<file path="src/rtl/orb_pkg.sv">
`default_nettype none
// +--------------------------------------------------------------------------+
// | Package     : orb_pkg                                                    |
// | Description : Shared types and defaults for the frame-read front end of  |
// |               the corner-detection pipeline: traversal directions, the   |
// |               fetch FSM state encoding and default image/pixel sizes.    |
// | Revision    : 1.0  initial release                                       |
// +--------------------------------------------------------------------------+
package orb_pkg;

  // Default image limits and pixel width
  localparam int X_MAX_DEF = 300;
  localparam int Y_MAX_DEF = 300;
  localparam int PIX_W_DEF = 8;

  // Traversal step direction. Bit 1 set means "moves to the next row".
  typedef enum logic [1:0] {
    DIR_RIGHT    = 2'b00,
    DIR_LEFT     = 2'b01,
    DIR_DOWN     = 2'b10,  // next row, x kept (serpentine)
    DIR_DOWN_RET = 2'b11   // next row, x back to 0 (raster)
  } dir_e;

  // Fetch engine states
  typedef enum logic [2:0] {
    FS_IDLE  = 3'd0,
    FS_START = 3'd1,
    FS_REQ   = 3'd2,
    FS_WAIT  = 3'd3,
    FS_OUT   = 3'd4,
    FS_ADV   = 3'd5,
    FS_DONE  = 3'd6
  } fetch_state_e;

endpackage : orb_pkg
`default_nettype wire

</file>
<file path="src/rtl/pixel_pos.sv">
`default_nettype none
// +--------------------------------------------------------------------------+
// | Module      : pixel_pos                                                  |
// | Description : Image traversal generator. Walks (x,y) over a frame of    |
// |               (max_x+1) x (max_y+1) pixels in raster or serpentine order |
// |               and reports the direction of the next step.               |
// | Revision    : 1.0  initial release                                       |
// +--------------------------------------------------------------------------+
// | Ports                                                                    |
// |   clk         in   clock                                                 |
// |   n_rst       in   asynchronous active-low reset                         |
// |   new_trans   in   restart traversal at (0,0)                            |
// |   update_pos  in   take one step; new position visible next cycle        |
// |   max_x/max_y in   last column / last row index                          |
// |   curr_x/y    out  current position                                      |
// |   end_pos     out  current position is the last of the frame             |
// |   next_dir    out  direction the next update_pos will move               |
// +--------------------------------------------------------------------------+
module pixel_pos
  import orb_pkg::*;
#(
  parameter int X_MAX = X_MAX_DEF,
  parameter int Y_MAX = Y_MAX_DEF,
  parameter int MODE  = 1,
  localparam int XW   = $clog2(X_MAX),
  localparam int YW   = $clog2(Y_MAX)
) (
  input  logic          clk,
  input  logic          n_rst,
  input  logic          new_trans,
  input  logic          update_pos,
  input  logic [XW-1:0] max_x,
  input  logic [YW-1:0] max_y,
  output logic [XW-1:0] curr_x,
  output logic [YW-1:0] curr_y,
  output logic          end_pos,
  output dir_e          next_dir
);

  logic [XW-1:0] x_q;
  logic [YW-1:0] y_q;
  logic          left_q;   // serpentine: current row is walked right-to-left
  logic          row_end;

  always_comb begin
    row_end  = 1'b0;
    next_dir = DIR_RIGHT;
    if (MODE != 0) begin
      row_end  = left_q ? (x_q == '0) : (x_q == max_x);
      next_dir = row_end ? DIR_DOWN : (left_q ? DIR_LEFT : DIR_RIGHT);
    end else begin
      row_end  = (x_q == max_x);
      next_dir = row_end ? DIR_DOWN_RET : DIR_RIGHT;
    end
    end_pos = row_end && (y_q == max_y);
  end

  always_ff @(posedge clk or negedge n_rst) begin
    if (!n_rst) begin
      x_q    <= '0;
      y_q    <= '0;
      left_q <= 1'b0;
    end else if (new_trans) begin
      x_q    <= '0;
      y_q    <= '0;
      left_q <= 1'b0;
    end else if (update_pos) begin
      case (next_dir)
        DIR_RIGHT: x_q <= x_q + XW'(1);
        DIR_LEFT:  x_q <= x_q - XW'(1);
        DIR_DOWN: begin
          y_q    <= y_q + YW'(1);
          left_q <= ~left_q;
        end
        default: begin
          y_q <= y_q + YW'(1);
          x_q <= '0;
        end
      endcase
    end
  end

  assign curr_x = x_q;
  assign curr_y = y_q;

endmodule : pixel_pos
`default_nettype wire

</file>
<file path="src/rtl/pixel_fetch.sv">
`default_nettype none
// +--------------------------------------------------------------------------+
// | Module      : pixel_fetch                                                |
// | Description : Frame read engine. Walks the image with pixel_pos, reads  |
// |               each pixel from SRAM and hands it downstream one pixel per |
// |               valid/ready handshake, stepping only after acceptance.     |
// | Revision    : 1.0  initial release                                       |
// +--------------------------------------------------------------------------+
// | Ports                                                                    |
// |   clk, n_rst            clock, asynchronous active-low reset            |
// |   start                 begin a frame (only honoured when idle)         |
// |   max_x, max_y          last column / row index, stable while busy      |
// |   busy, frame_done      engine active / one-cycle end-of-frame pulse    |
// |   mem_ren, mem_addr     SRAM read strobe and address                    |
// |   mem_rdata, mem_rvalid SRAM read return (latency >= 1)                 |
// |   pix_valid, pix_ready  downstream handshake                            |
// |   pix_data/x/y/last     pixel value, position and end-of-frame flag     |
// +--------------------------------------------------------------------------+
module pixel_fetch
  import orb_pkg::*;
#(
  parameter int X_MAX  = X_MAX_DEF,
  parameter int Y_MAX  = Y_MAX_DEF,
  parameter int MODE   = 1,
  parameter int PIX_W  = PIX_W_DEF,
  parameter int ADDR_W = $clog2(X_MAX * Y_MAX),
  localparam int XW    = $clog2(X_MAX),
  localparam int YW    = $clog2(Y_MAX)
) (
  input  logic              clk,
  input  logic              n_rst,
  input  logic              start,
  input  logic [XW-1:0]     max_x,
  input  logic [YW-1:0]     max_y,
  output logic              busy,
  output logic              frame_done,
  output logic              mem_ren,
  output logic [ADDR_W-1:0] mem_addr,
  input  logic [PIX_W-1:0]  mem_rdata,
  input  logic              mem_rvalid,
  output logic              pix_valid,
  input  logic              pix_ready,
  output logic [PIX_W-1:0]  pix_data,
  output logic [XW-1:0]     pix_x,
  output logic [YW-1:0]     pix_y,
  output logic              pix_last
);

  fetch_state_e      state_q;
  logic [ADDR_W-1:0] row_base_q;
  logic [PIX_W-1:0]  pix_data_q;
  logic [XW-1:0]     pix_x_q;
  logic [YW-1:0]     pix_y_q;
  logic              pix_last_q;

  logic              new_trans;
  logic              update_pos;
  logic [XW-1:0]     curr_x;
  logic [YW-1:0]     curr_y;
  logic              end_pos;
  dir_e              next_dir;
  logic [ADDR_W-1:0] row_step;
  logic              step_down;

  pixel_pos #(
    .X_MAX (X_MAX),
    .Y_MAX (Y_MAX),
    .MODE  (MODE)
  ) u_pixel_pos (
    .clk        (clk),
    .n_rst      (n_rst),
    .new_trans  (new_trans),
    .update_pos (update_pos),
    .max_x      (max_x),
    .max_y      (max_y),
    .curr_x     (curr_x),
    .curr_y     (curr_y),
    .end_pos    (end_pos),
    .next_dir   (next_dir)
  );

  // Strobes are pure decodes of the state register, so they carry no
  // combinational path from any input.
  assign new_trans  = (state_q == FS_START);
  assign update_pos = (state_q == FS_ADV);
  assign mem_ren    = (state_q == FS_REQ);
  assign pix_valid  = (state_q == FS_OUT);
  assign frame_done = (state_q == FS_DONE);
  assign busy       = (state_q != FS_IDLE);

  // Linear address without a multiplier: row_base tracks y*(max_x+1)
  // and is bumped by one row stride on every downward step.
  assign row_step  = ADDR_W'(max_x) + ADDR_W'(1);
  assign step_down = (next_dir == DIR_DOWN) || (next_dir == DIR_DOWN_RET);
  assign mem_addr  = row_base_q + ADDR_W'(curr_x);

  always_ff @(posedge clk or negedge n_rst) begin
    if (!n_rst) begin
      state_q    <= FS_IDLE;
      row_base_q <= '0;
      pix_data_q <= '0;
      pix_x_q    <= '0;
      pix_y_q    <= '0;
      pix_last_q <= 1'b0;
    end else begin
      case (state_q)
        FS_IDLE: begin
          if (start) state_q <= FS_START;
        end
        FS_START: begin
          row_base_q <= '0;
          state_q    <= FS_REQ;
        end
        FS_REQ: begin
          // Position is captured with the request so it stays attached to
          // this pixel while pixel_pos is later advanced.
          pix_x_q    <= curr_x;
          pix_y_q    <= curr_y;
          pix_last_q <= end_pos;
          state_q    <= FS_WAIT;
        end
        FS_WAIT: begin
          if (mem_rvalid) begin
            pix_data_q <= mem_rdata;
            state_q    <= FS_OUT;
          end
        end
        FS_OUT: begin
          if (pix_ready) state_q <= pix_last_q ? FS_DONE : FS_ADV;
        end
        FS_ADV: begin
          // next_dir still describes the move update_pos is making now
          if (step_down) row_base_q <= row_base_q + row_step;
          state_q <= FS_REQ;
        end
        FS_DONE: begin
          state_q <= FS_IDLE;
        end
        default: begin
          state_q <= FS_IDLE;
        end
      endcase
    end
  end

  assign pix_data = pix_data_q;
  assign pix_x    = pix_x_q;
  assign pix_y    = pix_y_q;
  assign pix_last = pix_last_q;

endmodule : pixel_fetch
`default_nettype wire

</file>
<file path="config.mk">
export PLATFORM = asap7
export DESIGN_NAME = pixel_fetch
export DESIGN_NICKNAME = d
export VERILOG_FILES = /design/src/rtl/orb_pkg.sv /design/src/rtl/pixel_pos.sv /design/src/rtl/pixel_fetch.sv
export SDC_FILE = /design/constraint.sdc
export NUM_CORES = 1
export LEC_CHECK = 0
export BUFFER_PORTS_ARGS = -buffer_cell BUFx2_ASAP7_75t_R
export CAP_MARGIN = 20
export CORE_UTILIZATION = 45
export CORNER = TC
export CTS_BUF_LIST = BUFx2_ASAP7_75t_R
export DETAILED_ROUTE_END_ITERATION = 7
export GPL_ROUTABILITY_DRIVEN = 0
export PLACE_DENSITY = 0.7
export REMOVE_ABC_BUFFERS = 1
export SLEW_MARGIN = 20
export SYNTH_ARGS = -nofsm -noshare
export SYNTH_HDL_FRONTEND = slang
export SYNTH_SLANG_ARGS = --single-unit
</file>
<file path="constraint.sdc">
# times in ps, capacitances in fF
create_clock -name clk -period 620 [get_ports clk]
set_clock_uncertainty 10 [all_clocks]
set_input_delay 155 -clock clk [delete_from_list [all_inputs] [get_ports clk]]
set_output_delay 155 -clock clk [all_outputs]
set_load 10 [all_outputs]
</file>
<file path="asap7_excerpts/config.mk">
# Excerpt of asap7/config.mk
# The design's config.mk overrides what is set with ?=.
export DONT_USE_CELLS          = *x1p*_ASAP7* *xp*_ASAP7*
export DONT_USE_CELLS          += SDF* ICG*
export PLACE_DENSITY ?= 0.60
export MIN_ROUTING_LAYER       ?= M2
export MIN_CLK_ROUTING_LAYER   ?= M4
export MAX_ROUTING_LAYER       ?= M7
</file>
<file path="asap7_excerpts/tech.lef">
# Excerpt of asap7/lef/asap7_tech_1x_201209.lef
LAYER M2
  TYPE ROUTING ;
  DIRECTION HORIZONTAL ;
  WIDTH 0.018 ;
  PITCH 0.045 0.036 ;
END M2
LAYER M3
  TYPE ROUTING ;
  DIRECTION VERTICAL ;
  PITCH 0.036 ;
  WIDTH 0.018 ;
END M3
LAYER M4
  TYPE ROUTING ;
  DIRECTION HORIZONTAL ;
  PITCH 0.048 ;
  WIDTH 0.024 ;
END M4
LAYER M5
  TYPE ROUTING ;
  DIRECTION VERTICAL ;
  PITCH 0.048 ;
  WIDTH 0.024 ;
END M5
LAYER M6
  TYPE ROUTING ;
  DIRECTION HORIZONTAL ;
  PITCH 0.064 ;
  WIDTH 0.032 ;
END M6
LAYER M7
  TYPE ROUTING ;
  DIRECTION VERTICAL ;
  PITCH 0.064 ;
  WIDTH 0.032 ;
  TYPE ROUTING ;
  DIRECTION VERTICAL ;
END M7
# Excerpt of asap7/lef/asap7sc7p5t_28_R_1x_220121a.lef
SITE asap7sc7p5t
  CLASS CORE ;
  SIZE 0.054 BY 0.270 ;
END asap7sc7p5t
</file>
<file path="asap7_excerpts/setRC.tcl">
# Excerpt of asap7/setRC.tcl
# kohm/um and fF/um, for estimates until the routed wires are extracted.
set_layer_rc -layer M2 -resistance 4.62311E-02 -capacitance 1.84542E-01
set_layer_rc -layer M3 -resistance 3.63251E-02 -capacitance 1.53955E-01
set_layer_rc -layer M4 -resistance 2.03083E-02 -capacitance 1.89434E-01
set_layer_rc -layer M5 -resistance 1.93005E-02 -capacitance 1.71593E-01
set_layer_rc -layer M6 -resistance 1.18619E-02 -capacitance 1.76146E-01
set_layer_rc -layer M7 -resistance 1.25311E-02 -capacitance 1.47030E-01
set_wire_rc -signal -resistance 3.23151E-02 -capacitance 1.73323E-01
set_wire_rc -clock -resistance 5.13971E-02 -capacitance 1.44549E-01
</file>
<file path="asap7_excerpts/cells.lib">
/* An excerpt, not the whole library; the values are those that the flow read. Cells: for some kinds
   of gate, the type with the most total area after synthesis (run 1). It also covers part of the
   worst setup path after synthesis (run 1). Delay tables are given for some arcs of that path, cut
   to the rows and columns near its slews and loads. Where several tables fit an arc's edges, the
   slowest sets its delay; tables that set no delay on this path are left out. The other tables are
   samples, cut to their first index points. All files have the units and conditions of the first.
   Everything else is left out. */
/* asap7/lib/NLDM/asap7sc7p5t_AO_RVT_TT_nldm_211120.lib.gz */
library (asap7sc7p5t_AO_RVT_TT_nldm_211120) {
  delay_model : table_lookup;
  capacitive_load_unit (1,ff);
  leakage_power_unit : "1pW";
  time_unit : "1ps";
  voltage_unit : "1V";
  input_threshold_pct_fall : 50;
  input_threshold_pct_rise : 50;
  nom_temperature : 25;
  nom_voltage : 0.7;
  output_threshold_pct_fall : 50;
  output_threshold_pct_rise : 50;
  slew_lower_threshold_pct_fall : 10;
  slew_lower_threshold_pct_rise : 10;
  slew_upper_threshold_pct_fall : 90;
  slew_upper_threshold_pct_rise : 90;
  operating_conditions (PVT_0P7V_25C) {
    process : 1;
    temperature : 25;
    voltage : 0.7;
  }
  cell (AO21x1_ASAP7_75t_R) {
    area : 0.08748;
    leakage_power () {
      value : 121.333;
    }
    pin (Y) {
      direction : output;
      function : "(A1 * A2) + (B)";
      max_capacitance : 46.08;
    }
    pin (A1) {
      direction : input;
      capacitance : 0.556025;
      rise_capacitance : 0.556025;
      fall_capacitance : 0.547479;
    }
    pin (A2) {
      direction : input;
      capacitance : 0.57002;
      rise_capacitance : 0.57002;
      fall_capacitance : 0.56961;
    }
    pin (B) {
      direction : input;
      capacitance : 0.570737;
      rise_capacitance : 0.56451;
      fall_capacitance : 0.570737;
    }
  }
}
/* asap7/lib/NLDM/asap7sc7p5t_INVBUF_RVT_TT_nldm_220122.lib.gz */
library (asap7sc7p5t_INVBUF_RVT_TT_nldm_211120) {
  lu_table_template (delay_template_7x7_x1) {
    variable_1 : input_net_transition;
    variable_2 : total_output_net_capacitance;
  }
  cell (BUFx2_ASAP7_75t_R) {
    area : 0.0729;
    pin (Y) {
      direction : output;
      function : "A";
      max_capacitance : 92.16;
      timing () {
        related_pin : "A";
        timing_sense : positive_unate;
        timing_type : combinational;
        cell_fall (delay_template_7x7_x1) {
          index_1 ("20, 40");
          index_2 ("2.88, 5.76, 11.52");
          values ( \
            "26.8191, 32.0155, 41.7962", \
            "33.4216, 38.7057, 48.4234" \
          );
        }
      }
    }
    pin (A) {
      direction : input;
      capacitance : 0.534279;
      rise_capacitance : 0.534279;
      fall_capacitance : 0.53423;
    }
  }
  cell (INVx1_ASAP7_75t_R) {
    area : 0.04374;
    leakage_power () {
      value : 51.1588;
    }
    pin (Y) {
      direction : output;
      function : "!A";
      max_capacitance : 46.08;
      timing () {
        related_pin : "A";
        timing_sense : negative_unate;
        timing_type : combinational;
        cell_rise (delay_template_7x7_x1) {
          index_1 ("10, 20, 40");
          index_2 ("1.44, 2.88");
          values ( \
            "11.6159, 17.3129", \
            "15.2686, 21.1646", \
            "20.6986, 28.2361" \
          );
        }
      }
    }
    pin (A) {
      direction : input;
      capacitance : 0.619928;
      rise_capacitance : 0.619928;
      fall_capacitance : 0.619647;
    }
  }
}
/* asap7/lib/NLDM/asap7sc7p5t_OA_RVT_TT_nldm_211120.lib.gz */
library (asap7sc7p5t_OA_RVT_TT_nldm_211120) {
  cell (OA21x2_ASAP7_75t_R) {
    area : 0.10206;
    leakage_power () {
      value : 177.822;
    }
    pin (Y) {
      direction : output;
      function : "(A1 * B) + (A2 * B)";
      max_capacitance : 92.16;
    }
    pin (A1) {
      direction : input;
      capacitance : 0.554684;
      rise_capacitance : 0.547145;
      fall_capacitance : 0.554684;
    }
    pin (A2) {
      direction : input;
      capacitance : 0.584891;
      rise_capacitance : 0.583924;
      fall_capacitance : 0.584891;
    }
    pin (B) {
      direction : input;
      capacitance : 0.572654;
      rise_capacitance : 0.572654;
      fall_capacitance : 0.565111;
    }
  }
}
/* asap7/lib/NLDM/asap7sc7p5t_SEQ_RVT_TT_nldm_220123.lib */
library (asap7sc7p5t_SEQ_RVT_TT_nldm_220123) {
  power_lut_template (passive_power_template_7x1) {
    variable_1 : input_transition_time;
  }
  cell (DFFASRHQNx1_ASAP7_75t_R) {
    area : 0.37908;
    leakage_power () {
      value : 288.555;
    }
    pin (QN) {
      direction : output;
      function : "IQN";
      max_capacitance : 46.08;
    }
    pin (CLK) {
      direction : input;
      capacitance : 0.462899;
      rise_capacitance : 0.462899;
      fall_capacitance : 0.461096;
      internal_power () {
        when : "(!D * !RESETN * !SETN * !QN)";
        rise_power (passive_power_template_7x1) {
          index_1 ("5, 10, 20");
          values ( \
            "0.267014, 0.264108, 0.259228" \
          );
        }
      }
    }
    pin (D) {
      direction : input;
      capacitance : 0.561679;
      rise_capacitance : 0.561679;
      fall_capacitance : 0.558755;
    }
    pin (RESETN) {
      direction : input;
      capacitance : 0.73979;
      rise_capacitance : 0.73979;
      fall_capacitance : 0.737324;
    }
    pin (SETN) {
      direction : input;
      capacitance : 1.07945;
      rise_capacitance : 1.07724;
      fall_capacitance : 1.07945;
    }
    ff (IQN,IQNN) {
      clear : "!SETN";
      clocked_on : "CLK";
      next_state : "!D";
      preset : "!RESETN";
    }
  }
}
/* asap7/lib/NLDM/asap7sc7p5t_SIMPLE_RVT_TT_nldm_211120.lib.gz */
library (asap7sc7p5t_SIMPLE_RVT_TT_nldm_211120) {
  lu_table_template (delay_template_7x7_x1) {
    variable_1 : input_net_transition;
    variable_2 : total_output_net_capacitance;
  }
  cell (MAJx2_ASAP7_75t_R) {
    area : 0.13122;
    pin (Y) {
      direction : output;
      function : "(A * B) + (A * C) + (B * C)";
      max_capacitance : 92.16;
      timing () {
        related_pin : "C";
        timing_sense : positive_unate;
        timing_type : combinational;
        when : "(!A * B)";
        cell_fall (delay_template_7x7_x1) {
          index_1 ("10, 20, 40, 80");
          index_2 ("1.44, 2.88");
          values ( \
            "28.7274, 32.2831", \
            "31.6061, 35.1627", \
            "36.8218, 40.3671", \
            "44.6411, 48.3506" \
          );
        }
      }
    }
    pin (A) {
      direction : input;
      capacitance : 0.597618;
      rise_capacitance : 0.597254;
      fall_capacitance : 0.597618;
    }
    pin (B) {
      direction : input;
      capacitance : 1.12771;
      rise_capacitance : 1.11877;
      fall_capacitance : 1.12771;
    }
    pin (C) {
      direction : input;
      capacitance : 0.95901;
      rise_capacitance : 0.95901;
      fall_capacitance : 0.958178;
    }
  }
  cell (OR3x1_ASAP7_75t_R) {
    area : 0.08748;
    pin (Y) {
      direction : output;
      function : "(A) + (B) + (C)";
      max_capacitance : 46.08;
      timing () {
        related_pin : "B";
        timing_sense : positive_unate;
        timing_type : combinational;
        cell_fall (delay_template_7x7_x1) {
          index_1 ("20, 40, 80");
          index_2 ("0.72, 1.44, 2.88, 5.76");
          values ( \
            "30.9661, 34.5532, 40.4876, 50.7821", \
            "35.4464, 39.0772, 45.0603, 55.3883", \
            "42.1911, 46.0072, 52.2006, 62.8343" \
          );
        }
      }
    }
    pin (A) {
      direction : input;
      capacitance : 0.591509;
      rise_capacitance : 0.591509;
      fall_capacitance : 0.589412;
    }
    pin (B) {
      direction : input;
      capacitance : 0.553062;
      rise_capacitance : 0.541743;
      fall_capacitance : 0.553062;
    }
    pin (C) {
      direction : input;
      capacitance : 0.553348;
      rise_capacitance : 0.540973;
      fall_capacitance : 0.553348;
    }
  }
  cell (XNOR2x2_ASAP7_75t_R) {
    area : 0.16038;
    pin (Y) {
      direction : output;
      function : "(A * B) + (!A * !B)";
      max_capacitance : 92.16;
      timing () {
        related_pin : "B";
        timing_sense : negative_unate;
        timing_type : combinational;
        when : "!A";
        cell_rise (delay_template_7x7_x1) {
          index_1 ("10, 20");
          index_2 ("5.76, 11.52");
          values ( \
            "39.0257, 50.5758", \
            "42.0367, 53.5888" \
          );
        }
      }
    }
    pin (A) {
      direction : input;
      capacitance : 0.972655;
      rise_capacitance : 0.968393;
      fall_capacitance : 0.972655;
    }
    pin (B) {
      direction : input;
      capacitance : 0.940348;
      rise_capacitance : 0.940348;
      fall_capacitance : 0.83577;
    }
  }
  cell (XOR2x2_ASAP7_75t_R) {
    area : 0.16038;
    leakage_power () {
      value : 239.295;
    }
    pin (Y) {
      direction : output;
      function : "(A * !B) + (!A * B)";
      max_capacitance : 92.16;
    }
    pin (A) {
      direction : input;
      capacitance : 0.920837;
      rise_capacitance : 0.839147;
      fall_capacitance : 0.920837;
    }
    pin (B) {
      direction : input;
      capacitance : 0.972031;
      rise_capacitance : 0.972031;
      fall_capacitance : 0.964337;
    }
  }
}
</file>
# --- After elaboration in Yosys (flattened, before gate mapping) ---
# Cells that the tools add are included.
# Widths: inputs -> output; s select.
totals:
  ff_bits: 66
  elab_cells: 68
  input_bits: 31
  out_inout_bits: 48
classes:
  muxes: 19
  add_sub_neg: 6
  eq_ne: 17
  bitwise_logic: 1
  reduce_logical: 16
ops:
  columns: ["cell", "n"]
  rows:
  - ["$mux 9", 5]
  - ["$pmux 17 s2", 1]
  - ["$pmux 9 s3", 1]
  - ["$add 9x1->9 const B", 2]
  - ["$eq 9x9->1", 2]
  - ["$add 17x10->17", 1]
  - ["$add 17x9->17", 1]
  - ["$mux 17", 1]
  - ["$pmux 3 s5", 1]
  - ["$add 9x1->10 const B", 1]
  - ["$reduce_and 2->1", 5]
  - ["$eq 3x3->1 const B", 3]
  - ["$logic_not 9->1", 1]
  - ["$mux 3", 3]
  - ["$sub 9x1->9 const B", 1]
  - ["$ne 2x2->1 const B", 4]
  - ["$eq 3x2->1 const B", 2]
  - ["$mux 1", 5]
  - ["$eq 2x2->1 const B", 2]
  - ["$mux 2", 2]
  - ["$ne 2x1->1 const B", 2]
  - ["$reduce_bool 2->1", 2]
  - ["$reduce_or 2->1", 2]
  - ["$eq 3x1->1 const B", 1]
  - ["other kinds (8)", 8]

# --- Depth between registers and ports, before layout ---
# Gate-level depths: netlist (run 1).
logic_depth:
  ltp_word: 8
  depth_mapped: 14

# --- By module ---
# A second synthesis (run 1) with hierarchy kept.
unflattened:
  cells_unflattened: 519
  hier_area_um2: 70.465
by_module_without_submodules:
  columns: ["module", "instances", "area_per_inst_um2", "seq_area_each_um2", "cells_per_inst"]
  rows:
  - ["pixel_fetch", 1, 46.743, 17.817, 342]
  - ["pixel_pos", 1, 23.722, 7.203, 177]

# --- Worst setup path before layout (run 1) ---
# No wires, ideal clock.
synth_path:
  kind: "reg2out"
  from: "reg u_pixel_pos.x_q[0] (netlist: u_pixel_pos.curr_x[0])"
  to: "out mem_addr[16]"
  setup_slack_ps: -50.8
  required_time_ps: 455.0
  stages_incl_launch_ff: 15
  arrival_time_ps: 505.8
  cell_sequence: "DFFASRHQNx1 -> BUFx2 -> NOR2x1 -> FAx1 -> MAJx2 -> MAJx2 -> MAJx2 -> MAJx2 -> MAJx2 -> MAJx2 -> INVx1 -> FAx1 -> OR3x1 -> OR3x1 -> XNOR2x2"
synth_via:
  elab_chain_len: 1
synth_lines:
  columns: ["element", "line", "source"]
  rows:
  - ["start, declared", "pixel_pos.sv:40", "logic [XW-1:0] x_q;"]
  - ["start signal, assigned", "pixel_pos.sv:69", "DIR_RIGHT: x_q <= x_q + XW'(1);"]
  - ["start signal, assigned", "pixel_pos.sv:70", "DIR_LEFT: x_q <= x_q - XW'(1);"]
  - ["$add 17x9->17", "pixel_fetch.sv:95", "assign mem_addr = row_base_q + ADDR_W'(curr_x);"]
  - ["end, declared", "pixel_fetch.sv:38", "output logic [ADDR_W-1:0] mem_addr,"]
# Every way passes these cells.

# --- Worst setup path in the final report (run 1) ---
layout_path:
  from: "reg row_base_q[0]"
  to: "out mem_addr[16]"
layout_via:
  elab_chain_len: 1
layout_lines:
  columns: ["element", "line", "source"]
  rows:
  - ["start, declared", "pixel_fetch.sv:50", "logic [ADDR_W-1:0] row_base_q;"]
  - ["start signal, assigned", "pixel_fetch.sv:133", "if (step_down) row_base_q <= row_base_q + row_step;"]
  - ["$add 17x9->17", "pixel_fetch.sv:95", null]
# Every way passes these cells.

# --- The excerpt's cells in the synthesized netlist (run 1) ---
synth_cells_by_type:
  columns: ["cell", "n", "area_um2"]
  rows:
  - ["DFFASRHQNx1", 66, 25.019]
  - ["XOR2x2", 26, 4.170]
  - ["XNOR2x2", 21, 3.368]
  - ["OA21x2", 31, 3.164]
  - ["INVx1", 71, 3.106]
  - ["AO21x1", 35, 3.062]
  - ["MAJx2", 15, 1.968]
  - ["BUFx2", 23, 1.677]
  - ["OR3x1", 16, 1.400]
  - ["other types (30)", 172, 18.852]
  - ["total", 476, 65.785]

# --- Cell delays on the worst setup path before layout (run 1) ---
# No wires, ideal clock.
synth_path_start:
  kind: "reg2out"
  launch_clk_at_ps: 0.0
synth_arcs:
  columns: ["cell", "arc", "edge_in_out", "input_slew_ps", "load_fF", "cell_delay_ps"]
  rows:
  - ["DFFASRHQNx1", "CLK->QN", "rise->fall", 0.0, 1.46, 56.5]
  - ["BUFx2", "A->Y", "fall->fall", 27.9, 7.68, 37.9]
  - ["NOR2x1", "A->Y", "fall->rise", 30.1, 1.49, 18.9]
  - ["FAx1", "CI->CON", "rise->fall", 25.9, 1.58, 25.9]
  - ["MAJx2", "C->Y", "fall->fall", 34.6, 0.96, 34.2]
  - ["MAJx2", "C->Y", "fall->fall", 12.1, 1.93, 30.5]
  - ["MAJx2", "C->Y", "fall->fall", 14.2, 0.96, 28.7]
  - ["MAJx2", "C->Y", "fall->fall", 10.9, 1.93, 30.2]
  - ["MAJx2", "C->Y", "fall->fall", 14.2, 0.96, 28.7]
  - ["MAJx2", "C->Y", "fall->fall", 10.7, 0.62, 26.9]
  - ["INVx1", "A->Y", "fall->rise", 10.2, 1.49, 11.9]
  - ["FAx1", "CI->CON", "rise->fall", 16.0, 4.12, 37.5]
  - ["OR3x1", "B->Y", "fall->fall", 67.0, 3.48, 52.0]
  - ["OR3x1", "B->Y", "fall->fall", 31.0, 1.31, 36.4]
  - ["XNOR2x2", "B->Y", "fall->rise", 16.2, 10.00, 49.4]
synth_capture:
  arrival_time_ps: 505.8
  required_time_ps: 455.0
  setup_slack_ps: -50.8

==> results of run 1 <==
[kinds of logic after synthesis]
family / share of synthesized area (%)
AND/OR/NAND/NOR: 17.2
flip-flops: 38.0
XOR/XNOR: 11.7
other: 0.0665
adder cells (fa/ha/maj): 5.16
AO/OA/AOI/OAI: 19.4
buffers and inverters: 8.40
[metal layers]
| metal | GRT usage, % | wire (um) | vias up |
|---|---|---|---|
| M6 | 0 | 0 | 0 |
| M2 | 19.7 | 500 | 2675 |
| M7 | 0 | 0 | - |
| M1 | - | - | 1790 |
| M5 | 2.56 | 40 | 0 |
| M3 | 16.3 | 655 | 281 |
| M4 | 2.21 | 130 | 49 |
[registers in the layout, indices dropped and copies added (netlist names)]
| register | flops |
|---|---|
| pix_x | 9 |
| u_pixel_pos.curr_x | 9 |
| state_q | 3 |
| row_base_q | 17 |
| pix_data | 8 |
| u_pixel_pos.left_q | 1 |
| pix_last | 1 |
| u_pixel_pos.curr_y | 9 |
| pix_y | 9 |
[metrics by stage]
step / hold WS (ps) / cells / utilization (%) / instance area [um2]
6_report: 59.4 / 715 / 54.8 / 78.4
5_1_grt: 61.5 / 715 / 54.8 / 78.4
3_5_place_dp: 62.2 / 696 / 53.1 / 76.0
2_1_floorplan: 58.0 / 513 / - / 66.3
3_3_place_gp: 62.2 / 696 / 53.1 / 76.0
4_1_cts: 59.8 / 713 / 54.6 / 78.1
[report_power, final]
group	switching (W)	internal (W)	leakage (nW)
Sequential	0.0000252	0.000144	10.3
Clock	0.0000472	0.0000180	1.05
Combinational	0.000222	0.000115	53.0
[worst paths after layout]
kind                       slack (ps)  cells past startpoint                      startpoint                                end
min in group asynchronous          97                      1                           n_rst         row_base_q[11]$_DFFE_PN0P_
setup reg to reg                  150                     11  u_pixel_pos.left_q$_DFFE_PN0P_  u_pixel_pos.curr_x[7]$_DFFE_PN0P_
hold / removal                     59                      2            pix_y[0]$_DFFE_PN0P_               pix_y[0]$_DFFE_PN0P_
setup / recovery                  -64                     14       row_base_q[0]$_DFFE_PN0P_                       mem_addr[16]
hold reg to reg                    59                      2            pix_y[0]$_DFFE_PN0P_               pix_y[0]$_DFFE_PN0P_
max in group asynchronous         374                      2                           n_rst            pix_data[7]$_DFFE_PN0P_
[layout make-up]
class,instances,area (um2),share of cell area [%]
clock inverters,6,0.423,0.539
multi-input cells,309,35.3,45.0
repair buffers,99,8.35,10.7
inverters,72,3.22,4.11
flip-flops and latches,66,25.0,31.9
well taps,88,2.57,3.27
clock buffers,9,0.656,0.837
tie cells,66,2.89,3.68
[cells in the mapped netlist]
| master | count | area share [%] |
|---|---|---|
| AND2x2 | 17 | 2.3 |
| AND3x1 | 18 | 2.4 |
| AND3x2 | 1 | 0.16 |
| AND4x1 | 7 | 1.1 |
| AND5x1 | 5 | 0.89 |
| AO21x1 | 35 | 4.7 |
| AO21x2 | 2 | 0.31 |
| AO221x1 | 3 | 0.66 |
| AO22x1 | 3 | 0.60 |
| AO31x2 | 1 | 0.35 |
| AO32x1 | 5 | 0.89 |
| AO32x2 | 1 | 0.20 |
| AOI21x1 | 4 | 0.71 |
| BUFx2 | 23 | 2.5 |
| BUFx3 | 1 | 0.13 |
| BUFx6f | 4 | 0.89 |
| DFFASRHQNx1 | 66 | 38 |
| FAx1 | 7 | 2.2 |
| INVx1 | 71 | 4.7 |
| INVx3 | 1 | 0.11 |
| MAJx2 | 15 | 3.0 |
| NAND2x1 | 25 | 3.3 |
| NAND2x2 | 1 | 0.22 |
| NOR2x1 | 16 | 2.1 |
| NOR2x2 | 1 | 0.22 |
| NOR3x1 | 4 | 0.98 |
| OA211x2 | 7 | 1.2 |
| OA21x2 | 31 | 4.8 |
| OA22x2 | 4 | 0.89 |
| OAI21x1 | 18 | 3.2 |
| OAI22x1 | 4 | 0.89 |
| OR2x2 | 6 | 0.80 |
| OR3x1 | 16 | 2.1 |
| OR4x1 | 3 | 0.47 |
| OR5x1 | 1 | 0.18 |
| TIEHIx1 | 1 | 0.066 |
| XNOR2x2 | 21 | 5.1 |
| XOR2x1 | 1 | 0.27 |
| XOR2x2 | 26 | 6.3 |
[worst register-to-register path: stages, from the launching register on]
cell and delay (ps):
DFFASRHQNx1 106, INVx1 49, AND5x1 60, NOR2x2 29
INVx3 23, FAx1 36, INVx1 26, OR3x1 23
OAI21x1 14, OA211x2 38, AOI21x1 13, AO32x1 25
[placed cells by master (no fill, tap or decap), types with 18 or more instances in the layout]
master and count:
AND3x1 18, AO21x1 35, BUFx2 78, BUFx3 20, DFFASRHQNx1 66, INVx1 68
NAND2x1 25, OA21x2 31, OAI21x1 18, TIEHIx1 66, XNOR2x2 21, XOR2x2 26
[repair_timing]
action	in CTS	in global routing
endpoints found under the hold margin	0	0
setup buffers	2	2
gates resized for setup	32	2
setup endpoints to repair	9	9
pin swaps	12	4
==> results.md, run 1 <==
- The flow ran to the end, but the final reports show violations.
- The worst path in the final design needs a cycle of around 700 ps, including I/O delays and setup.
- The path category of the worst min-delay check is reg2reg.
- The wire length per cell is around 1.9 um.
- Max-cap violations in this run came to 0.
- The number of DRC markers in iteration 0 is around 110.
- IR analysis of the VDD net gives a maximum drop of between 1.5 and 2 mV.
- The post-route total power is about 0.00057 W.
- In this run the static leakage power is between 60 and 70 nW.
- The worst-case setup slack after placement is -22.4 ps.
- In this design, the largest share of critical-path delay is due to adder cells.
- 0 antenna diodes ended up in the layout.
- The max-slew violation count is 0.
- The cell with the biggest individual delay on the critical path is DFFASRHQNx1.
- The number of clock sinks seen by CTS is 66.
- The detailed-placement wirelength estimate is 1010 um.
- Headroom to the max-slew limit came out at between 50% and 60%.
- Together, buffers and inverters on the worst path number 2.
- Compared with the post-synthesis result, the final layout area differs by 19.1%.
- Each instance of the synthesized netlist takes up on average around 0.14 um2.
- The detailed-routing iteration count for the pre-antenna-repair pass is 3.
- The number of clock buffers inserted by TritonCTS is 9.
- For this run, the total global-route usage over all layers was measured as approximately 8.3%.
- The die covers roughly 200 um2.
- The total I/O pin count is 79.
- STA classifies the critical path endpoint as an output port.
- The initial core utilization is 46.0%.
- Buffers inserted to repair hold after CTS numbered 0.
- Using the TritonRoute via totals, the vias-per-cell ratio works out to between 6 and 7.
- The maximum net fanout on the critical path is 4.
- For the pin with the worst max-slew slack, the measured transition is around 160 ps.
- The number of instances in the synthesized netlist is around 480.
- The area of the core region is between 100 and 150 um2.
- No sink is reached through more buffers than the 2 on the longest clock path.
- The count of warnings emitted by yosys is 1.
- The post-route setup TNS is -365 ps.
- The synthesized area is about 66 um2.
- Dividing the final minimum period by the clock period gives 110%.
- The final layout contains routed wiring with a total length of about 1300 um.
- The endpoint required time on the critical path is between 400 and 500 ps.
- The overflow left after global routing is 0.
- The fraction of layout cells with a size suffix above 1 is 40.2%.
- At the end of the flow, the number of nets in the layout was between 600 and 700.
- The startpoint class of the critical path is a flip-flop.
- After detailed routing, the number of remaining DRC violations is 0.
- The clock transition at the registers of the reported paths is 38 ps.
- TritonCTS built the clock tree.
- Traced cell by cell, the critical path runs through NOR2x1, FAx1, MAJx2, MAJx2, MAJx2, MAJx2, MAJx2, MAJx2, INVx2, FAx1, OR3x1, OR3x1, XNOR2x2, BUFx6f.
- The final setup violation count is 8.
- The die boundary width is 14.1 um.
- The count of state elements after synthesis is 66.
- The number of filler instances in the final layout is 789.
- The deepest level of the CTS H-tree is 3.
- The via count of the first global-routing pass came to approximately 4500.
- The count of buffers added on input and output ports is 78.
- The number of nets with antenna violations after detailed routing is 0.
- The number of different library cells used by synthesis comes to 39.
- Setup repair after global routing could not meet its margin everywhere.
- Clock latency on the worst-skew pair, taken at its later pin, is around 65 ps.
- The floorplan has 44 rows.
- The wire length of the first global-routing pass is roughly 2100 um.
- The cell at the root of the clock tree is BUFx2.
- The cell area power density is 7300 mW/mm2.
- Timing would allow up to around 1500 MHz.
- By instance count, the cell type seen most on the critical path is MAJx2.
- The die extent in y is roughly 14 um.
- The worst endpoint data arrival time is ~520 ps.
- The via count is around 4800.
- The count of final hold-check violations is 0.
- For this run, the slowest stage of the critical path takes 69 ps.
- The fraction of the yosys area taken by sequential cells is between 30% and 40%.
- The critical path in this run is classified as reg2out.
- The maximum number of pins on one net before global-route repair is 39.
- In the post-route analysis, the smallest setup slack over all paths is -63.8 ps.
- The checks that failed: setup timing.
Note: power is estimated with default switching activity, not from simulation.
==> inputs of run 2 (changes only) <==
- PLACE_DENSITY: 0.7 -> 0.67
- clock period: 620 -> 660 ps (I/O delays scaled with it)
==> results.md, run 2 (synthesized netlist as in run 1, its figures left out) <==
- The flow ran to the end, but the final reports show violations.
- The checks that failed: setup timing.
- The area of the core region came to 143 um2 (unchanged).
- The worst hold path startpoint is pix_y[3]$_DFFE_PN0P_.
- The die area came to 199 um2 (unchanged).
- The final setup violation count is 8 (unchanged).
- The DRC violations left is 0 (unchanged).
- The placement row count is 44 (unchanged).
- The worst path in the final design needs a cycle of between 600 and 700 ps, including I/O delays and setup.
- The vias per cell is 6.60 (-1.5%).
- The max-slew violation count is 0 (unchanged).
- The pin slew with the least headroom to its limit was 166 ps (+7.99 ps).
- The worst setup path is captured at an output port.
- The clock latency at the later pin of the worst-skew pair is 65 ps (about the same).
- The critical path is of the reg2out type.
- The total wire length after detailed routing is 1290 um (-2.9%).
- The worst-case setup slack after placement came to 4.01 ps (+26.4 ps).
- The overall global routing resource usage was 8.18% (-0.16 points).
- The antenna cell count is 0 (unchanged).
- The path category of the worst min-delay check is reg2reg.
- The endpoint required time on the critical path is 485 ps (+30 ps).
- The count of final hold-check violations is 0 (unchanged).
- The number of DRC markers in iteration 0 is 124 (+9.7%).
- For this run, the top clock speed supported by timing is around 1400 MHz.
- The die boundary width came to 14.1 um (unchanged).
- The M4 routing resource usage after global routing was 2.08% (-0.12 points).
- Setup repair after global routing could not meet its margin everywhere.
- The global-route track usage on M2 is 19.2% (-0.51 points).
- The deepest level of the CTS H-tree came to 3 (unchanged).
- The via count is 4701 (-2.0%).
- The maximum root-to-sink buffer count is 2 (unchanged).
- The number of cells in the design after placement was 691 (-0.72%).
- The net count reported at finish is 657 (-0.61%).
- The total of hold buffers inserted after clock tree synthesis is 0 (unchanged).
- The worst setup slack after layout came to -36.4 ps (+27.4 ps).
- The initial core utilization came to 46.0% (unchanged).
- The number of clock buffers inserted by TritonCTS is 9 (unchanged).
- The post-route setup TNS is -151 ps (+213 ps).
- The cell area power density was 6900 mW/mm2 (-5.4%).
- The fraction of the core area covered by cells at the end of the flow came to 54.5% (-0.24 points).
- The CTS tree is built.
- The worst ir drop on vdd came to 1.57 mV (-7.0%).
- The max-capacitance violation count is 0 (unchanged).
- The clock transition at the registers of the reported paths came to 36 ps (-2 ps).
- The total I/O pin count was 79 (unchanged).
- The fraction of layout cells with a size suffix above 1 is 39.7% (-0.45 points).
- After global routing, the most crowded layer is M2.
- The maximum net fanout on the critical path is 4 (unchanged).
- The reg-to-reg startpoint is u_pixel_pos.left_q$_DFFE_PN0P_.
- The startpoint class of the critical path is a flip-flop.
- The flip-flop count of the largest register after layout is 17 (unchanged).
- The wire length per cell is 1.81 um (-2.5%).
- From synthesis to final layout, the design area changed by 18.6%.
- The M3 global-route usage came to 15.9% (-0.47 points).
- The most common library cell in the layout ignoring fill and taps is BUFx2.
- The worst endpoint data arrival time is 521 ps (+3 ps).
- The number of nets with antenna violations after detailed routing came to 0 (unchanged).
- The maximum number of pins on one net before global-route repair came to 39 (unchanged).
- The number of clock sinks seen by CTS is 66 (unchanged).
- The detailed-placement wirelength estimate is 979 um (-2.7%).
- The number of standard cells in the layout, taps in and fillers out is 712 (-0.42%).
- The die extent in y is 14.1 um (unchanged).
- The final worst hold slack was 59.7 ps (+0.262 ps).
- More flip-flops sit in one register than any other, and that register is row_base_q.
- The worst slew margin relative to its limit is 48.2% (-2.5 points).
- The via count of the first global-routing pass was 4348 (-2.9%).
- The total leakage power is 63.4 nW (-1.6%).
- The detailed-routing iteration count for the pre-antenna-repair pass is 4 (+1).
- In the finished design, the share of the clock period the worst path needs comes to 106%.
- The quantity of I/O buffers inserted on ports was 78 (unchanged).
- The number of filler instances in the final layout is 789 (unchanged).
- The overflow left after global routing is 0 (unchanged).
- The wire length of the first global-routing pass is 2090 um (-2.2%).
- The timing startpoint of the critical path is row_base_q[0]$_DFFE_PN0P_.
- Clock tree synthesis selected as its root buffer the cell BUFx2.
- In the layout the commonest cells are BUFx2, INVx1, DFFASRHQNx1, TIEHIx1, AO21x1.
[run 2: changes by cell type in the layout (fill, tap and decap cells not counted), sizes merged]
cell,change
BUF,-2
INV,-1
[run 2: layout make-up]
cell class / count / area, um2 / area share [%]
Clock buffer: 11 / 0.802 / 1.03
Clock inverter: 5 / 0.365 / 0.467
Inverter: 72 / 3.21 / 4.11
Multi-Input combinational cell: 309 / 35.3 / 45.2
Sequential cell: 66 / 25.0 / 32.1
Tap cell: 88 / 2.57 / 3.29
Tie cell: 66 / 2.89 / 3.70
Timing Repair Buffer: 95 / 7.93 / 10.2
[run 2: power by group]
| group | switching (W) | internal [W] | leakage, nW |
|---|---|---|---|
| clock | 0.0000442 | 0.0000194 | 1.13 |
| sequential | 0.0000232 | 0.000136 | 10.3 |
| combinational | 0.000208 | 0.000108 | 51.9 |
[run 2: layer usage]
layer  vias up  routed length [um]
M1        1783                   -
M5           2                  37
M6           0                   3
M4          45                 135
M2        2611                 496
M3         260                 616
M7           -                   0
[run 2: what timing repair did]
item	in CTS	in global routing
setup buffers	5	0
pin swaps	12	4
endpoints found under the setup margin	8	8
gates resized for setup	30	0
[run 2: worst paths after layout]
| check | endpoint | slack, ps | depth (start not counted) |
|---|---|---|---|
| worst max-delay path | mem_addr[16] | -36 | 14 |
| worst min-delay path | pix_y[3]$_DFFE_PN0P_ | 60 | 2 |
| worst max register to register | u_pixel_pos.curr_x[7]$_DFFE_PN0P_ | 191 | 11 |
| worst min register to register | pix_y[3]$_DFFE_PN0P_ | 60 | 2 |
| max in group asynchronous | u_pixel_pos.curr_x[2]$_DFFE_PN0P_ | 400 | 2 |
| min in group asynchronous | row_base_q[10]$_DFFE_PN0P_ | 114 | 1 |
[run 2: metrics by stage]
stage | area (um2) | power (W)
6_report | 78.0 | 0.000539
3_5_place_dp | 75.6 | 0.000479
4_1_cts | 78.0 | 0.000541
3_3_place_gp | 75.6 | 0.000476
5_1_grt | 78.0 | 0.000558
2_1_floorplan | 66.3 | 0.000423
[run 2: critical path: stages, from the launching register on]
cell,delay [ps]
DFFASRHQNx1,70
NOR2x1,19
FAx1,25
MAJx2,33
MAJx2,28
MAJx2,27
MAJx2,29
MAJx2,29
MAJx2,29
INVx2,10
FAx1,20
OR3x1,44
OR3x1,36
XNOR2x2,32
BUFx6f,22
==> inputs of run 3 (changes only) <==
- PLACE_DENSITY: 0.67 -> 0.64
==> results.md, run 3 (synthesized netlist as in run 1, its figures left out) <==
- The via count is 4685 (-0.34%).
- The length of routed M4 wiring came to 130 um (-3.7%).
- The number of filler instances in the final layout is 784 (-0.63%).
- The number of cells in the design after placement is 693 (+0.29%).
- The clock transition at the registers of the reported paths is 39 ps (+3 ps).
- The run finished, with violations left.
- The type of the setup path with the least slack is reg2out.
- The count of final hold-check violations came to 0 (unchanged).
- The net count reported at finish came to 658 (+0.15%).
- The deepest level of the CTS H-tree was 3 (unchanged).
- The multi-input combinational cell area was 35.2 um2 (-0.17%).
- The area of the core region came to 143 um2 (unchanged).
- The flip-flop count of the largest register after layout is 17 (unchanged).
- The maximum cell stage delay along the critical path came to 71 ps (about the same).
- The register-to-register setup slack is 191 ps (about the same).
- The worst endpoint data arrival time is 524 ps (+2 ps).
- The die extent in y was 14.1 um (unchanged).
- The most common library cell in the layout ignoring fill and taps is BUFx2.
- The endpoint required time on the critical path is 485 ps (about the same).
- The number of nets with antenna violations after detailed routing is 0 (unchanged).
- The clock latency at the later pin of the worst-skew pair is 67 ps (+2 ps).
- The antenna cell count is 0 (unchanged).
- The wire length per cell was 1.85 um (+2.1%).
- The quantity of I/O buffers inserted on ports is 78 (unchanged).
- The register with the most flip-flops is row_base_q.
- The number of clock sinks seen by CTS is 66 (unchanged).
- The overall global routing resource usage is 8.32% (+0.14 points).
- The worst-case setup slack after placement is 0.874 ps (-3.13 ps).
- The max-slew violation count is 0 (unchanged).
- The path class of the tightest hold or removal check is reg2reg.
- The checks that failed: setup timing.
- The initial core utilization is 46.0% (unchanged).
- The CTS tree is built.
- The pin slew with the least headroom to its limit is 175 ps (+9.05 ps).
- The critical path's top delay family is adder cells.
- The die boundary width is 14.1 um (unchanged).
- The detailed-routing iteration count for the pre-antenna-repair pass is 4 (unchanged).
- The maximum number of pins on one net before global-route repair was 39 (unchanged).
- The DRC violations left came to 0 (unchanged).
- The placement row count is 44 (unchanged).
- The post-route fraction of the period consumed by the critical path is 106% (+0.33 points).
- The cell with the biggest individual delay on the critical path is DFFASRHQNx1.
- The number of standard cells in the layout, taps in and fillers out is 713 (+0.14%).
- The M2 layer wirelength in the final routing is 507 um (+2.2%).
- The number of DRC markers in iteration 0 is 103 (-17%).
- The die area was 199 um2 (unchanged).
- The wire length of the first global-routing pass is 2110 um (+1.1%).
- The worst setup slack after layout is -38.5 ps (-2.16 ps).
- The critical path goes through NOR2x1, FAx1, MAJx2, MAJx2, MAJx2, MAJx2, MAJx2, MAJx2, INVx2, FAx1, OR3x1, OR3x1, XNOR2x2, BUFx6f.
- The fraction of the core area covered by cells at the end of the flow was 54.5% (about the same).
- The overflow left after global routing is 0 (unchanged).
- In this design, the critical path's most frequently occurring cell is MAJx2.
- The final setup violation count is 8 (unchanged).
- The register cell area after layout is 25.0 um2 (unchanged).
- CTS placed an instance of BUFx2 at the clock tree root.
- The cell area power density is 6920 mW/mm2 (+0.28%).
- The vias per cell is 6.57 (-0.48%).
- The via count of the first global-routing pass is 4456 (+2.5%).
- The total wire length after detailed routing is 1320 um (+2.2%).
- The worst ir drop on vdd is 1.72 mV (+9.6%).
- STA classifies the critical path startpoint as a flip-flop.
- The minimum clock period is 699 ps (+2.16 ps).
- The highest achievable clock rate is 1430 MHz (-0.31%).
- The final worst hold slack is 59.0 ps (-0.698 ps).
- Setup repair after global routing could not meet its margin everywhere.
- In the layout the commonest cells are BUFx2, INVx1, DFFASRHQNx1, TIEHIx1, AO21x1.
- The detailed-placement wirelength estimate is 998 um (+2.0%).
- The fraction of layout cells with a size suffix above 1 is 39.8% (+0.096 points).
- The count of buffering cells on the critical path with inverters included came to 2 (unchanged).
- The maximum root-to-sink buffer count is 2 (unchanged).
- The total I/O pin count came to 79 (unchanged).
- The number of clock buffers inserted by TritonCTS is 9 (unchanged).
- The maximum net fanout on the critical path is 4 (unchanged).
- The max-capacitance violation count is 0 (unchanged).
- The worst setup path is captured at an output port.
- The M3 wirelength from detailed routing was 634 um (+2.9%).
- The worst slew margin relative to its limit is 45.3% (-2.8 points).
- The total leakage power is 63.1 nW (-0.41%).
- The signed area change from the synthesized netlist to the final layout was 18.6% (about the same).
## run 3: area by class of cell
type,instances,area share (%)
multi-input cells,309,45.1
well taps,88,3.29
clock buffers,9,0.841
inverters,72,4.11
clock inverters,7,0.710
repair buffers,96,10.1
flip-flops and latches,66,32.1
tie cells,66,3.70
## run 3: routing by layer
| metal | part of all wire [%] | track usage [%] | vias up |
|---|---|---|---|
| M1 | - | - | 1783 |
| M2 | 38 | 19.0 | 2592 |
| M3 | 48 | 16.5 | 261 |
| M4 | 9.9 | 2.14 | 49 |
| M5 | 3.5 | 2.98 | 0 |
| M6 | 0 | 0 | 0 |
| M7 | 0 | 0 | - |
## run 3: where the power goes
part | leakage, nW | internal, W | switching, W | total, W
clock | 1.23 | 0.0000182 | 0.0000469 | 0.0000651
combinational | 51.6 | 0.000108 | 0.000208 | 0.000316
sequential | 10.3 | 0.000135 | 0.0000234 | 0.000159
total | 63.1 | 0.000262 | 0.000278 | 0.000540
## run 3: worst paths after layout
| path | startpoint | to | cells after the start |
|---|---|---|---|
| setup / recovery | row_base_q[0]$_DFFE_PN0P_ | mem_addr[16] | 14 |
| hold / removal | pix_x[0]$_DFFE_PN0P_ | pix_x[0]$_DFFE_PN0P_ | 2 |
| setup reg to reg | u_pixel_pos.left_q$_DFFE_PN0P_ | u_pixel_pos.curr_x[7]$_DFFE_PN0P_ | 11 |
| hold reg to reg | pix_x[0]$_DFFE_PN0P_ | pix_x[0]$_DFFE_PN0P_ | 2 |
| max in group asynchronous | n_rst | row_base_q[12]$_DFFE_PN0P_ | 2 |
| min in group asynchronous | n_rst | row_base_q[10]$_DFFE_PN0P_ | 1 |
## run 3: stage by stage
step / total power [W] / setup TNS [ps] / cell area [um2]
6_report: 0.000540 / -173 / 78.0
5_1_grt: 0.000560 / -311 / 78.0
3_5_place_dp: 0.000479 / 0 / 75.8
3_3_place_gp: 0.000477 / 0 / 75.8
2_1_floorplan: 0.000423 / -63.6 / 66.3
4_1_cts: 0.000544 / -199 / 78.0
## run 3: tightest hold or removal path, delay by kind of cell, from the launching register on
family / cells / cell delay [ps]
DFF: 1 / 58
buffers and inverters: 1 / 10
AOI/OAI and AO/OA: 1 / 23
## run 3: timing repair
item                       CTS  global route
resized for setup           27             1
hold buffers                 0             0
setup buffers                4             0
gates cloned                 0             0
setup endpoints to repair    8             8
pin swaps                   11             5
hold endpoints to repair     0             0
